[config.mk]
export PLATFORM = ihp-sg13g2
export DESIGN_NAME = pc_ras
export DESIGN_NICKNAME = d
export VERILOG_FILES = /design/src/rtl/pc_pkg.sv /design/src/rtl/ras_lifo.sv /design/src/rtl/pc_ras.sv
export SDC_FILE = /design/constraint.sdc
export NUM_CORES = 1
export LEC_CHECK = 0
export BUFFER_PORTS_ARGS = -buffer_cell sg13g2_buf_2
export CAP_MARGIN = 20
export CELL_PAD_IN_SITES_DETAIL_PLACEMENT = 1
export CELL_PAD_IN_SITES_GLOBAL_PLACEMENT = 2
export CORE_MARGIN = 22
export CORE_UTILIZATION = 47
export CTS_BUF_LIST = sg13g2_buf_8
export DETAILED_ROUTE_END_ITERATION = 10
export PLACE_DENSITY = 0.85
export SLEW_MARGIN = 20
export SYNTH_ARGS = -nofsm -noshare
export SYNTH_HDL_FRONTEND = slang
export SYNTH_SLANG_ARGS = --single-unit
[constraint.sdc]
create_clock -name clk -period 4.4 [get_ports clk]
set_clock_uncertainty 0.15 [all_clocks]
set_input_delay 0.44 -clock clk [delete_from_list [all_inputs] [get_ports clk]]
set_output_delay 0.44 -clock clk [all_outputs]
set_load 0.005 [all_outputs]
[src/rtl/pc_pkg.sv]
// Shared constants and operation encoding for the program counter with return-address stack.
package pc_pkg;
  localparam int PC_W      = 16;
  localparam int RAS_DEPTH = 8;

  typedef enum logic [2:0] {HOLD, INC, LOAD, CALL, RET, TAIL, STALL} pc_op_e;

  // Priority: stall > call&ret > ret > call > load > inc > hold.
  function automatic pc_op_e decode_op(input logic stall, input logic call, input logic ret,
                                       input logic load, input logic inc);
    if (stall)             return STALL;
    else if (call && ret)  return TAIL;
    else if (ret)          return RET;
    else if (call)         return CALL;
    else if (load)         return LOAD;
    else if (inc)          return INC;
    else                   return HOLD;
  endfunction
endpackage

[src/rtl/ras_lifo.sv]
// Circular return-address stack: push wraps over the oldest entry when full,
// replace rewrites the top in place, top is read combinationally.
module ras_lifo #(
  parameter int W     = 16,
  parameter int DEPTH = 8,
  localparam int PW   = $clog2(DEPTH),
  localparam int CW   = $clog2(DEPTH) + 1
) (
  input  logic          clk,
  input  logic          reset,
  input  logic          push,
  input  logic          pop,
  input  logic          replace,
  input  logic [W-1:0]  data,
  output logic [W-1:0]  top,
  output logic [CW-1:0] count,
  output logic          empty,
  output logic          full
);
  logic [W-1:0]  mem [DEPTH];
  logic [PW-1:0] ptr;       // next free slot; when full it is also the oldest entry
  logic [PW-1:0] top_idx;

  assign top_idx = ptr - PW'(1);
  assign top     = mem[top_idx];
  assign empty   = (count == '0);
  assign full    = (count == CW'(DEPTH));

  always_ff @(posedge clk) begin
    if (reset) begin
      ptr   <= '0;
      count <= '0;
    end else if (push) begin
      ptr <= ptr + PW'(1);
      if (!full) count <= count + CW'(1);
    end else if (pop) begin
      ptr   <= top_idx;
      count <= count - CW'(1);
    end
  end

  // Entry storage carries no reset; the pointer and count define validity.
  always_ff @(posedge clk) begin
    if (push)         mem[ptr]     <= data;
    else if (replace) mem[top_idx] <= data;
  end
endmodule

[src/rtl/pc_ras.sv]
// Program counter with call/return support: operation decode, next-PC mux,
// PC register and sticky overflow/underflow flags around a ras_lifo.
module pc_ras
  import pc_pkg::*;
#(
  parameter int W     = PC_W,
  parameter int DEPTH = RAS_DEPTH,
  localparam int CW   = $clog2(DEPTH) + 1
) (
  input  logic          clk,
  input  logic          reset,
  input  logic [W-1:0]  in,
  input  logic          load,
  input  logic          inc,
  input  logic          call,
  input  logic          ret,
  input  logic          stall,
  output logic [W-1:0]  out,
  output logic [CW-1:0] ras_count,
  output logic          ras_empty,
  output logic          ras_full,
  output logic          overflow,
  output logic          underflow
);
  pc_op_e       op;
  logic [W-1:0] pc, pc_nxt, pc_inc, top;
  logic         push, pop, replace, ovf_set, unf_set;

  assign op     = decode_op(stall, call, ret, load, inc);
  assign pc_inc = pc + W'(1);
  assign out    = pc;

  always_comb begin
    pc_nxt  = pc;
    push    = 1'b0;
    pop     = 1'b0;
    replace = 1'b0;
    ovf_set = 1'b0;
    unf_set = 1'b0;
    case (op)
      INC:  pc_nxt = pc_inc;
      LOAD: pc_nxt = in;
      CALL: begin
        push    = 1'b1;
        ovf_set = ras_full;
        pc_nxt  = in;
      end
      // Tail call on an empty stack degenerates to a plain call.
      TAIL: begin
        push    = ras_empty;
        replace = !ras_empty;
        pc_nxt  = in;
      end
      RET: begin
        if (ras_empty) unf_set = 1'b1;
        else begin
          pop    = 1'b1;
          pc_nxt = top;
        end
      end
      default: ;
    endcase
  end

  always_ff @(posedge clk) begin
    if (reset) begin
      pc        <= '0;
      overflow  <= 1'b0;
      underflow <= 1'b0;
    end else begin
      pc <= pc_nxt;
      if (ovf_set) overflow  <= 1'b1;
      if (unf_set) underflow <= 1'b1;
    end
  end

  ras_lifo #(.W(W), .DEPTH(DEPTH)) u_lifo (
    .clk     (clk),
    .reset   (reset),
    .push    (push),
    .pop     (pop),
    .replace (replace),
    .data    (pc_inc),
    .top     (top),
    .count   (ras_count),
    .empty   (ras_empty),
    .full    (ras_full)
  );
endmodule

* Yosys cells after proc, flatten, opt, wreduce, memory -nomap -nowiden
Memory sizes are Yosys's and may differ from the RTL's.
Cells that the tools add are included.
** Operators by class
- Add/subtract/negate cells :: 5
- Eq/ne operators :: 8
- Muxes and demuxes :: 28
- Reductions and logical operators :: 9
** Operator list (number)
- $pmux W16 S3 :: 1
- $mux W16 :: 2
- $mux W3 :: 6
- $add A16 B1 Y16 const B :: 1
- $reduce_or A16 Y1 :: 1
- $mux W1 :: 13
- $mux W4 :: 3
- $eq A3 B2 Y1 const B :: 2
- $eq A3 B3 Y1 const B :: 2
- $add A4 B1 Y4 const B :: 1
- $eq A4 B4 Y1 const B :: 1
- $logic_not A4 Y1 :: 1
- $mux W2 :: 2
- $ne A2 B2 Y1 const B :: 2
- $reduce_and A2 Y1 :: 2
- $sub A4 B1 Y4 const B :: 1
- $add A3 B1 Y3 const B :: 1
- $eq A3 B1 Y1 const B :: 1
- $reduce_bool A3 Y1 :: 1
- $reduce_or A3 Y1 :: 1
- $sub A3 B1 Y3 const B :: 1
- $pmux W1 S2 :: 1
- $reduce_bool A2 Y1 :: 1
- $logic_and A1 B1 Y1 :: 1
- $logic_not A1 Y1 :: 1
** Word-level totals
- Register bits after elaboration :: 25
- Bits in writable memories :: 128
- Word-level logic and storage cells :: 56
- Memories kept :: 1
** Memory list
- u_lifo.mem :: depth 8, width 16, read ports 1, clocked after memory_dff 0, write ports 1, line ras_lifo.sv:20 : logic [W-1:0] mem [DEPTH];

* Logic depth before layout (Yosys ltp)
Gate-level depths: netlist (run 1).
- Depth after elaboration :: 13
- Gate-level depth with buffers :: 11
- Depth with buffers taken out :: 7

* By module
A second synthesis (run 1) with hierarchy kept.
** Unflattened totals
- Cells, all modules :: 607
- Area total of the unflattened synthesis :: 14384.2 sq um
** Modules (own cells, without submodules)
- ras_lifo :: instances 1, cells an instance 412, area each 11748.2 sq um
- pc_ras :: instances 1, cells an instance 195, area each 2636.0 sq um

* Worst setup path before layout (run 1)
Ideal clock, no wire load.
- Kind :: in2reg
- Start :: input port ret
- End :: register pc[1], in the netlist out[1]
- Library setup time :: 124 ps
- Data arrival time :: 1260 ps
- Setup slack :: 2867 ps
- Stages :: 8
- Path through :: buf_2 > nor2b_1 > nor3_2 > or2_1 > buf_2 > buf_2 > o21ai_1 > a21oi_1
** On the way
- Word-level cells in the longest chain between the ends :: 7
- Elaborated cells on any way between the ends :: 14
- Those cells by class :: 6 x eq/ne; 4 x mux; 4 x reduce/logical
** RTL lines
- start, declared :: line pc_ras.sv:16 : input logic ret,
- $mux W3 or $logic_and A1 B1 Y1 (tied branches) :: line pc_pkg.sv:13, pc_pkg.sv:12
- $mux W3 * :: line pc_pkg.sv:12 : else if (call && ret) return TAIL;
- $mux W3 * :: line pc_pkg.sv:11 : if (stall) return STALL;
- $eq A3 B2 Y1 or $eq A3 B3 Y1 (tied branches) :: line pc_ras.sv:40 : case (op)
- $reduce_or A3 Y1 (no source line)
- $reduce_bool A3 Y1 (no source line)
- $reduce_and A2 Y1 (no source line)
- end signal, assigned :: line pc_ras.sv:71 : pc <= pc_nxt;
- end, declared :: line pc_ras.sv:26 : logic [W-1:0] pc, pc_nxt, pc_inc, top;
Mark *: on every way between the ends. The rest lies on a longest branch, timed or not.
A chain may end at the register's enable or synchronous reset.

* Worst setup path after layout (run 1)
- Start :: register u_lifo.ptr[1]
- End :: register pc[2], in the netlist out[2]
** On the way
- Word-level cells in the longest chain between the ends :: 4
** RTL lines
- start, declared :: line ras_lifo.sv:21 : logic [PW-1:0] ptr;
- start signal, assigned :: line ras_lifo.sv:34 : ptr <= ptr + PW'(1);
- start signal, assigned :: line ras_lifo.sv:37 : ptr <= top_idx;
- $sub A3 B1 Y3 :: line ras_lifo.sv:24 : assign top_idx = ptr - PW'(1);
- $mem_v2 Z8 W16
- $mux W16 :: line pc_ras.sv:55 : if (ras_empty) unf_set = 1'b1;
- $pmux W16 S3 :: line pc_ras.sv:40
Every way passes these cells. The select of a mux whose other input is x is not followed.

==> summary.md, run 1 <==
| Metric | Value |
|---|---|
| Max_cap viols | `0` |
| Cell with the most instances after synthesis | `dfrbpq_1` |
| Avg Cell Area, Syn | `18.3 µm²` |
| CTS Sinks | `153` |
| Wire per inst | `28.9 µm` |
| Die Wd | `219 µm` |
| Crit-path slowest cell | `buf_1` |
| Hold depth | `2` |
| Tot Pwr | `0.00492 W` |
| GP Congestion | `0.529` |
| Setup TNS | `0 ps` |
| # DRC | `0` |
| Fillers | `1971` |
| Std cell rows | `46` |
| Antenna violations before repair | `0` |
| Vias in the first global route | `6795` |
| Setup CP Type | `reg2reg` |
| Core Footprint | `30300 µm²` |
| Clock latency on the worst-skew pair | `310 ps` |
| Cells after synthesis | `785` |
| CTS tree | `done` |
| Failing checks | `max-fanout violations` |
| Multi-input logic area | `5800 µm²` |
| Metal3 wire len | `13500 µm` |
| Status | `complete, but fails checks` |
| Crit path arrival time | `2590 ps` |
| Hold_buf cts | `0` |
| CP Launch Type | `flip-flop` |
| Htree depth | `5` |
| Post-DP HPWL | `23100 µm` |
| Leakage power | `845 nW` |
| Peak VDD IR | `3450 µV` |
| Most common flop cell mapped by yosys | `dfrbpq_1` |
| Initial Utilization | `47.4%` |
| Max-fanout violation count | `1` |
| Period utilisation layout | `58.6%` |
| Worst Tran Pin Value | `570 ps` |
| Root Buffer Master | `buf_8` |
| Register area share after synthesis | `52.2%` |
| Largest net degree at the start of global routing | `17` |
| Final Critical Period | `2580 ps` |
| Reg clk slew, reported paths | `30 ps` |
| CTS resizes | `0` |
| Vias per inst | `6.06` |
| Vias | `6277` |
| Full die area | `47800 µm²` |
| Worst-path fanout max | `8` |
| Top delay family on crit path | `buffers and inverters` |
| GRT Total Usage | `8.58%` |
| Worst path bufs/invs | `4` |
| Pins over their slew limit | `0` |
| Die Y-Extent | `219 µm` |
| Cells on worst reg2reg path | `8` |
| Critical Path, Cell by Cell | `buf_1, buf_1, buf_1, buf_1, mux4_1, mux2_1, a221oi_1, a21oi_1` |
| Yosys reg bits | `153` |
| Flip-flop and latch area | `7500 µm²` |
| Total CTS buffers | `49` |
| # IOs | `47` |
| Post-CTS Setup Bufs | `0` |
| Worst Setup End Kind | `flip-flop` |
| 1st-pass router iterations | `4` |
| DRT antenna net count | `0` |
| Synthesis-to-layout area growth | `16.1%` |
| Tap cells | `0` |
| Largest area contributor in the netlist | `dfrbpq_1` |
| Unrepaired setup endpoints after global routing | `no` |
| GR Overflow Total | `0` |
| Yosys top cell area share | `52.2%` |
| Most frequent CP cell | `buf_1` |
| Fmax achieved | `0.388 GHz` |
| Hold Crit Class | `in2reg` |
| Stages on worst setup path | `8` |
| Port Buffer Count | `46` |
| Hold Vio Cnt, Final | `0` |
| Initial DRC Count | `258` |
| First-pass GRT wire length | `47100 µm` |
| CP peak stage delay | `400 ps` |
| Fin nets | `1054` |
| Clock buffer depth | `3` |
| Post-Route WL | `29900 µm` |
| Pwr/cell area | `295 nW/µm²` |
| Endpoints failing setup | `0` |
| Crit path required time | `4420 ps` |
| DR WL Metal4 | `582 µm` |
| Largest cells by area after synthesis | `dfrbpq_1, o21ai_1, mux4_1` |
| Synth unique cells | `37` |
| Metal2 WL | `15800 µm` |
| Antenna cells | `0` |
| Commonest cells in the netlist | `dfrbpq_1, o21ai_1, nand2_1` |
| Max-slew headroom | `77.2%` |
| Ys Warns | `1` |
| Mapped Area | `14400 µm²` |
| Fraction of layout cells with a size suffix above 1 | `12.1%` |
## cell families after synthesis
kind of cell,share of synthesized area [%]
simple gates,15.0
other cells,0.0506
flops,52.2
buf+inv,7.33
mux,8.38
xor+xnor,2.63
compound gates,14.3
## sequential cells by signal, indices dropped and copies added (netlist names)
name	cells
out	16
underflow	1
u_lifo.count	4
overflow	1
u_lifo.mem	128
u_lifo.ptr	3
## layout make-up
cell class	instances	area share, %
flip-flops and latches	153	45.0
multi-input cells	535	34.8
clock buffers	49	6.94
tie cells	153	6.67
repair buffers	122	5.82
inverters	17	0.555
clock inverters	7	0.229
## placed cells by master (no fill, tap or decap), types with 12 or more instances in the layout
master,n
a21oi_1,42
nor2_1,58
buf_1,76
xnor2_1,21
dfrbpq_1,153
a221oi_1,14
buf_2,46
nor3_1,12
o21ai_1,131
a21oi_2,15
mux4_1,23
nand3_1,15
tiehi,153
inv_1,24
nand2_1,113
mux2_1,18
buf_8,49
## metrics by stage
step	hold slack [ps]	cells	utilization, %	setup WS (ps)	instance area (µm²)
floorplan	110	937	-	2870	15500
global placement	120	980	51.0	1980	15500
detailed placement	126	980	51.0	1880	15500
CTS	118	1036	55.0	1850	16700
global route	111	1036	55.0	1710	16700
finish	131	1036	55.0	1820	16700
## report_power, final
| group | total [W] | internal [W] | switching (W) |
|---|---|---|---|
| Sequential | 0.00260 | 0.00243 | 0.000166 |
| Clock | 0.00126 | 0.000819 | 0.000441 |
| Combinational | 0.00107 | 0.000482 | 0.000584 |
## worst paths after layout
check | startpoint | end | slack (ps)
worst max-delay path | u_lifo.ptr[1] | out[2] | 1820
worst min-delay path | reset | out[8] | 130
worst max register to register | u_lifo.ptr[1] | out[2] | 1820
worst min register to register | u_lifo.mem[4][6] | u_lifo.mem[4][6] | 130
## metal layers
metal   vias to the layer above  part of all wire (%)  global-route usage, %
Metal2                     2982                    53                   21.4
Metal5                        -                 0.080                      0
Metal3                       94                    45                   13.6
Metal1                     3199                     -                      -
Metal4                        2                   1.9                  0.149
Power figures use the tool's default switching activity.
==> inputs of run 2 (changes only) <==
--- a/config.mk
+++ b/config.mk
@@ -10,10 +10,10 @@
 export CELL_PAD_IN_SITES_DETAIL_PLACEMENT = 1
 export CELL_PAD_IN_SITES_GLOBAL_PLACEMENT = 2
 export CORE_MARGIN = 22
-export CORE_UTILIZATION = 47
+export CORE_UTILIZATION = 43
 export CTS_BUF_LIST = sg13g2_buf_8
 export DETAILED_ROUTE_END_ITERATION = 10
-export PLACE_DENSITY = 0.85
+export PLACE_DENSITY = 0.79
 export SLEW_MARGIN = 20
 export SYNTH_ARGS = -nofsm -noshare
 export SYNTH_HDL_FRONTEND = slang
==> constraint.sdc (replaced) <==
create_clock -name clk -period 2.5 [get_ports clk]
set_clock_uncertainty 0.15 [all_clocks]
set_input_delay 0.25 -clock clk [delete_from_list [all_inputs] [get_ports clk]]
set_output_delay 0.25 -clock clk [all_outputs]
set_load 0.005 [all_outputs]
==> run 2 against run 1 <==
Net effect: the flow still finishes with violations (max-fanout violations); critical path type unchanged; via count decreased by 0.43%; worst setup slack got worse by 1400 ps; non-clock buffer count increased by 14; routed wire length increased by 3.5%; register-to-register slack got worse by 1400 ps; final cell count increased by 1.4%; die area increased by 7.4%; fmax increased by 24%; core utilization decreased by 4.3 points.
==> summary.md, run 2 (same netlist as run 1, synthesis figures left out) <==
| Metric | Value |
|---|---|
| Combinational share of power | `21.9%` |
| Clock buffer depth | `3` |
| Grt Metal2 use | `20.2%` |
| Worst Setup End Kind | `flip-flop` |
| Hold_buf cts | `0` |
| Int Pwr | `0.00658 W` |
| Worst-path fanout max | `8` |
| Antenna cells | `0` |
| Reg clk slew, reported paths | `30 ps` |
| Fin nets | `1068` |
| Vias | `6250` |
| Crit path arrival time | `2090 ps` |
| Port Buffer Count | `46` |
| Period utilisation layout | `83.5%` |
| Die Y-Extent | `227 µm` |
| First-pass GRT wire length | `48400 µm` |
| Post-DP HPWL | `23900 µm` |
| Synthesis-to-layout area growth | `17.0%` |
| Setup TNS | `0 ps` |
| Max-fanout violation count | `1` |
| Metal3 wire len | `13900 µm` |
| Metal2 WL | `16400 µm` |
| Metal3 Resource Use GR | `13.2%` |
| Htree depth | `5` |
| Largest net degree at the start of global routing | `17` |
| Vias per inst | `5.95` |
| Total CTS buffers | `49` |
| Initial DRC Count | `275` |
| Tot Pwr | `0.00871 W` |
| GR Overflow Total | `0` |
| Worst Tran Pin Value | `624 ps` |
| Std cell rows | `48` |
| Part of the power in the clock network | `25.5%` |
| DR WL Metal4 | `675 µm` |
| CTS Sinks | `153` |
| Most frequent cells in the layout | `dfrbpq_1, tiehi, o21ai_1` |
| Post-CTS Setup Bufs | `0` |
| Most used routing layer | `Metal2` |
| # IOs | `47` |
| Crit path required time | `2510 ps` |
| Post-Route WL | `31000 µm` |
| GP Congestion | `0.496` |
| Tap cells | `0` |
| CP Launch Type | `flip-flop` |
| Max reg flops | `128` |
| CP startpoint | `u_lifo.count[0]` |
| Max-slew headroom | `75.1%` |
| GRT Total Usage | `8.20%` |
| CTS tree | `done` |
| Wire per inst | `29.5 µm` |
| Final Critical Period | `2090 ps` |
| Vias in the first global route | `6831` |
| Core Footprint | `33100 µm²` |
| Status | `complete, but fails checks` |
| Hold Crit Class | `in2reg` |
| Worst r2r src | `u_lifo.count[0]` |
| Max_cap viols | `0` |
| Root Buffer Master | `buf_8` |
| 1st-pass router iterations | `4` |
| Endpoints failing setup | `0` |
| # DRC | `0` |
| Sequential share of power | `52.6%` |
| Die Wd | `227 µm` |
| Peak VDD IR | `7340 µV` |
| Reg with most FFs | `u_lifo.mem` |
| Initial Utilization | `43.4%` |
| Leakage power | `1010 nW` |
| Unrepaired setup endpoints after global routing | `no` |
| Pins over their slew limit | `0` |
| Full die area | `51400 µm²` |
| Switch share | `24.4%` |
| CTS resizes | `0` |
| Fmax achieved | `0.479 GHz` |
| GR Layer Usage Metal4 | `0.197%` |
| Clock latency on the worst-skew pair | `310 ps` |
| Setup CP Type | `reg2reg` |
| Failing checks | `max-fanout violations` |
| Sw Pwr | `0.00213 W` |
| Antenna violations before repair | `0` |
| DRT antenna net count | `0` |
| Pwr/cell area | `519 nW/µm²` |
| HP Start | `in[7]` |
| Hold Vio Cnt, Final | `0` |
| Fraction of layout cells with a size suffix above 1 | `12.5%` |
[run 2: changes by cell type in the layout (fill, tap and decap cells not counted)]
cell and delta:
buf_8 +1, buf_2 +5, buf_1 +8
[run 2: power by group through the flow]
stage / registers (W) / clock network (W) / logic, W
floorplan: 0.00448 / 0 / 0.00149
global placement: 0.00459 / 0 / 0.00186
detailed placement: 0.00461 / 0 / 0.00192
CTS: 0.00458 / 0.00225 / 0.00194
global route: 0.00464 / 0.00236 / 0.00214
finish: 0.00458 / 0.00222 / 0.00191
[run 2: final cells by class]
| class | instances | area [µm²] |
|---|---|---|
| fillers | 2188 | 16300 |
| flip-flops and latches | 153 | 7500 |
| multi-input cells | 535 | 5800 |
| clock buffers | 49 | 1160 |
| tie cells | 153 | 1110 |
| repair buffers | 136 | 1100 |
| inverters | 17 | 92.5 |
| clock inverters | 7 | 38.1 |
[run 2: worst max-delay path, stage by stage, from the launching register on]
cell	delay, ps
dfrbpq_1	250
or4_1	340
nand2_2	80
buf_1	180
nor4_1	80
o21ai_1	440
buf_1	290
nand2_1	90
o21ai_1	50
[run 2: metal layers]
layer | vias up | share of wire (%)
Metal5 | - | 0
Metal4 | 0 | 2.2
Metal3 | 85 | 45
Metal2 | 2935 | 53
Metal1 | 3230 | -
[run 2: final timing paths]
path / cells after the start / to / slack [ps]
min reg2reg: 2 / u_lifo.mem[7][14] / 130
max: 8 / u_lifo.mem[3][7] / 410
min: 3 / out[7] / 20
max reg2reg: 8 / u_lifo.mem[3][7] / 410
[run 2: stage by stage]
| step | instances | area, µm² | hold WS (ps) | utilization [%] | setup WS, ps |
|---|---|---|---|---|---|
| finish | 1050 | 16800 | 20.9 | 50.7 | 413 |
| floorplan | 937 | 15500 | 110 | - | 991 |
| global route | 1050 | 16800 | 11.6 | 50.7 | 210 |
| global placement | 994 | 15600 | 120 | 47.1 | 497 |
| CTS | 1050 | 16800 | 3.62 | 50.7 | 349 |
| detailed placement | 994 | 15600 | 127 | 47.1 | 369 |
==> inputs of run 3 (changes only) <==
--- a/config.mk
+++ b/config.mk
@@ -10,10 +10,10 @@
 export CELL_PAD_IN_SITES_DETAIL_PLACEMENT = 1
 export CELL_PAD_IN_SITES_GLOBAL_PLACEMENT = 2
 export CORE_MARGIN = 22
-export CORE_UTILIZATION = 43
+export CORE_UTILIZATION = 39
 export CTS_BUF_LIST = sg13g2_buf_8
 export DETAILED_ROUTE_END_ITERATION = 10
-export PLACE_DENSITY = 0.79
+export PLACE_DENSITY = 0.75
 export SLEW_MARGIN = 20
 export SYNTH_ARGS = -nofsm -noshare
 export SYNTH_HDL_FRONTEND = slang
==> constraint.sdc (replaced) <==
create_clock -name clk -period 1.9 [get_ports clk]
set_clock_uncertainty 0.15 [all_clocks]
set_input_delay 0.19 -clock clk [delete_from_list [all_inputs] [get_ports clk]]
set_output_delay 0.19 -clock clk [all_outputs]
set_load 0.005 [all_outputs]
==> run 3 against run 2 <==
Net effect: the run still ends with max-fanout violations unresolved; sequential cell count is the same; die area grew 8.2%; non-clock buffer count grew 29; routed wire length grew 2.1%; total power grew 33%; largest power group unchanged.
==> summary.md, run 3 (same netlist as run 1, synthesis figures left out) <==
| Metric | Value |
|---|---|
| HP Start | `in[14]` |
| Top delay family on crit path | `simple AND/OR/NAND/NOR gates` |
| DR WL Metal4 | `435 µm` |
| Worst Tran Pin Value | `436 ps` |
| Crit path arrival time | `1790 ps` |
| Post-layout util | `47.4%` |
| CP peak stage delay | `350 ps` |
| Total CTS buffers | `49` |
| Placed insts | `1014` |
| Worst R2R End | `u_lifo.mem[3][7]` |
| Critical Path, Cell by Cell | `or4_1, nand2_2, and4_1, o21ai_1, buf_4, buf_2, nand2_1, o21ai_1` |
| Hold Crit Class | `in2reg` |
| Sw Pwr | `0.00280 W` |
| Die Wd | `236 µm` |
| Fillers | `2454` |
| Failing checks | `max-fanout violations` |
| GRT Total Usage | `7.73%` |
| Max_cap viols | `0` |
| DRT antenna net count | `0` |
| Max-slew headroom | `82.6%` |
| Tap cells | `0` |
| Clock buffer depth | `3` |
| Vias | `6366` |
| Fin nets | `1097` |
| Htree depth | `5` |
| Std cell rows | `50` |
| Reg with most FFs | `u_lifo.mem` |
| Core Footprint | `36200 µm²` |
| # IOs | `47` |
| Max reg flops | `128` |
| GP Congestion | `0.495` |
| Crit path required time | `1920 ps` |
| Most frequent CP cell | `o21ai_1` |
| Antenna cells | `0` |
| Worst r2r src | `u_lifo.count[1]` |
| # DRC | `0` |
| Pwr/cell area | `672 nW/µm²` |
| Int Pwr | `0.00874 W` |
| Pins over their slew limit | `0` |
| CTS Sinks | `153` |
| CP Launch Type | `flip-flop` |
| Worst-path fanout max | `7` |
| Die Y-Extent | `236 µm` |
| Status | `complete, but fails checks` |
| Hold depth | `3` |
| 1st-pass router iterations | `4` |
| Port Buffer Count | `46` |
| Clock latency on the worst-skew pair | `310 ps` |
| First-pass GRT wire length | `48900 µm` |
| Post-Route WL | `31600 µm` |
| Leakage power | `1180 nW` |
| Sequential share of power | `52.0%` |
| Crit-path slowest cell | `o21ai_1` |
| CTS tree | `done` |
| Combinational share of power | `22.6%` |
| Final Critical Period | `1770 ps` |
| Peak VDD IR | `12600 µV` |
| GR Overflow Total | `0` |
| Antenna violations before repair | `0` |
| Cells on worst reg2reg path | `8` |
| Fraction of layout cells with a size suffix above 1 | `14.3%` |
| Vias per inst | `5.90` |
| Worst Setup End Kind | `flip-flop` |
| Post-DP HPWL | `24400 µm` |
| Initial Utilization | `39.6%` |
| Setup TNS | `0 ps` |
| Most frequent cells in the layout | `dfrbpq_1, tiehi, o21ai_1` |
| Hold EP | `out[14]` |
| Unrepaired setup endpoints after global routing | `no` |
| Hold Vio Cnt, Final | `0` |
| Wire per inst | `29.3 µm` |
| Largest net degree at the start of global routing | `17` |
| Uppermost layer routed | `Metal4` |
| Switch share | `24.3%` |
| Period utilisation layout | `93.0%` |
| Worst path bufs/invs | `2` |
| Endpoints failing setup | `0` |
| Root Buffer Master | `buf_8` |
| Part of the power in the clock network | `25.4%` |
| Reg clk slew, reported paths | `30 ps` |
| Full die area | `55600 µm²` |
| Reg2Reg Setup Slack | `130 ps` |
| Vias in the first global route | `6887` |
| Metal3 wire len | `14200 µm` |
| Fmax achieved | `0.566 GHz` |
| Setup CP Type | `reg2reg` |
| Initial DRC Count | `218` |
| Max-fanout violation count | `1` |
| Synthesis-to-layout area growth | `19.6%` |
| Finished Layout Cells | `1079` |
| Metal2 WL | `17000 µm` |
## run 3: repair_timing
item | CTS | global route
hold buffers | 8 | 0
setup buffers | 0 | 1
resized for setup | 0 | 0
endpoints found under the setup margin | 0 | 5
hold endpoints to repair | 11 | 0
## run 3: how the worst max path moves through the flow
stage                                from                end  slack [ps]  cells after the start
after floorplan           u_lifo.count[0]  u_lifo.mem[0][15]         390                     11
after global placement    u_lifo.count[1]   u_lifo.mem[4][1]         150                      8
after detailed placement  u_lifo.count[1]   u_lifo.mem[3][7]         130                      8
after CTS                 u_lifo.count[1]   u_lifo.mem[4][4]         110                      8
after global routing      u_lifo.count[1]   u_lifo.mem[3][7]          10                      8
final                     u_lifo.count[1]   u_lifo.mem[3][7]         130                      8
## run 3: through the flow
step	hold slack, ps	area (µm²)	setup WS, ps	power [W]
floorplan	110	15500	391	0.00786
global placement	121	15800	150	0.00856
detailed placement	126	15800	133	0.00867
CTS	6.49	17200	107	0.0116
global route	12.3	17200	9.83	0.0121
finish	27.1	17200	133	0.0115
## run 3: cell type report
type / instances / area [µm²] / share of cell area [%]
sequential: 153 / 7500 / 43.6
multi-input combinational: 535 / 5800 / 33.8
timing repair buffer: 165 / 1480 / 8.63
clock buffer: 49 / 1160 / 6.73
tie: 153 / 1110 / 6.47
inverter: 17 / 92.5 / 0.539
clock inverter: 7 / 38.1 / 0.222
## run 3: power groups by stage
stage | clock, W | sequential [W] | combinational, W
2_1_floorplan | 0 | 0.00590 | 0.00196
3_3_place_gp | 0 | 0.00601 | 0.00255
3_5_place_dp | 0 | 0.00604 | 0.00262
4_1_cts | 0.00296 | 0.00601 | 0.00265
5_1_grt | 0.00311 | 0.00607 | 0.00292
6_report | 0.00293 | 0.00600 | 0.00261
## run 3: worst min-delay path, cell delays in order
cell	delay (ps)
buf_2	60
a221oi_1	80
a221oi_1	90
## run 3: layer usage
layer   global-route usage, %  vias up
Metal5                      0        -
Metal2                   19.2     2999
Metal3                   12.5       78
Metal4                      0        0
Metal1                      -     3289
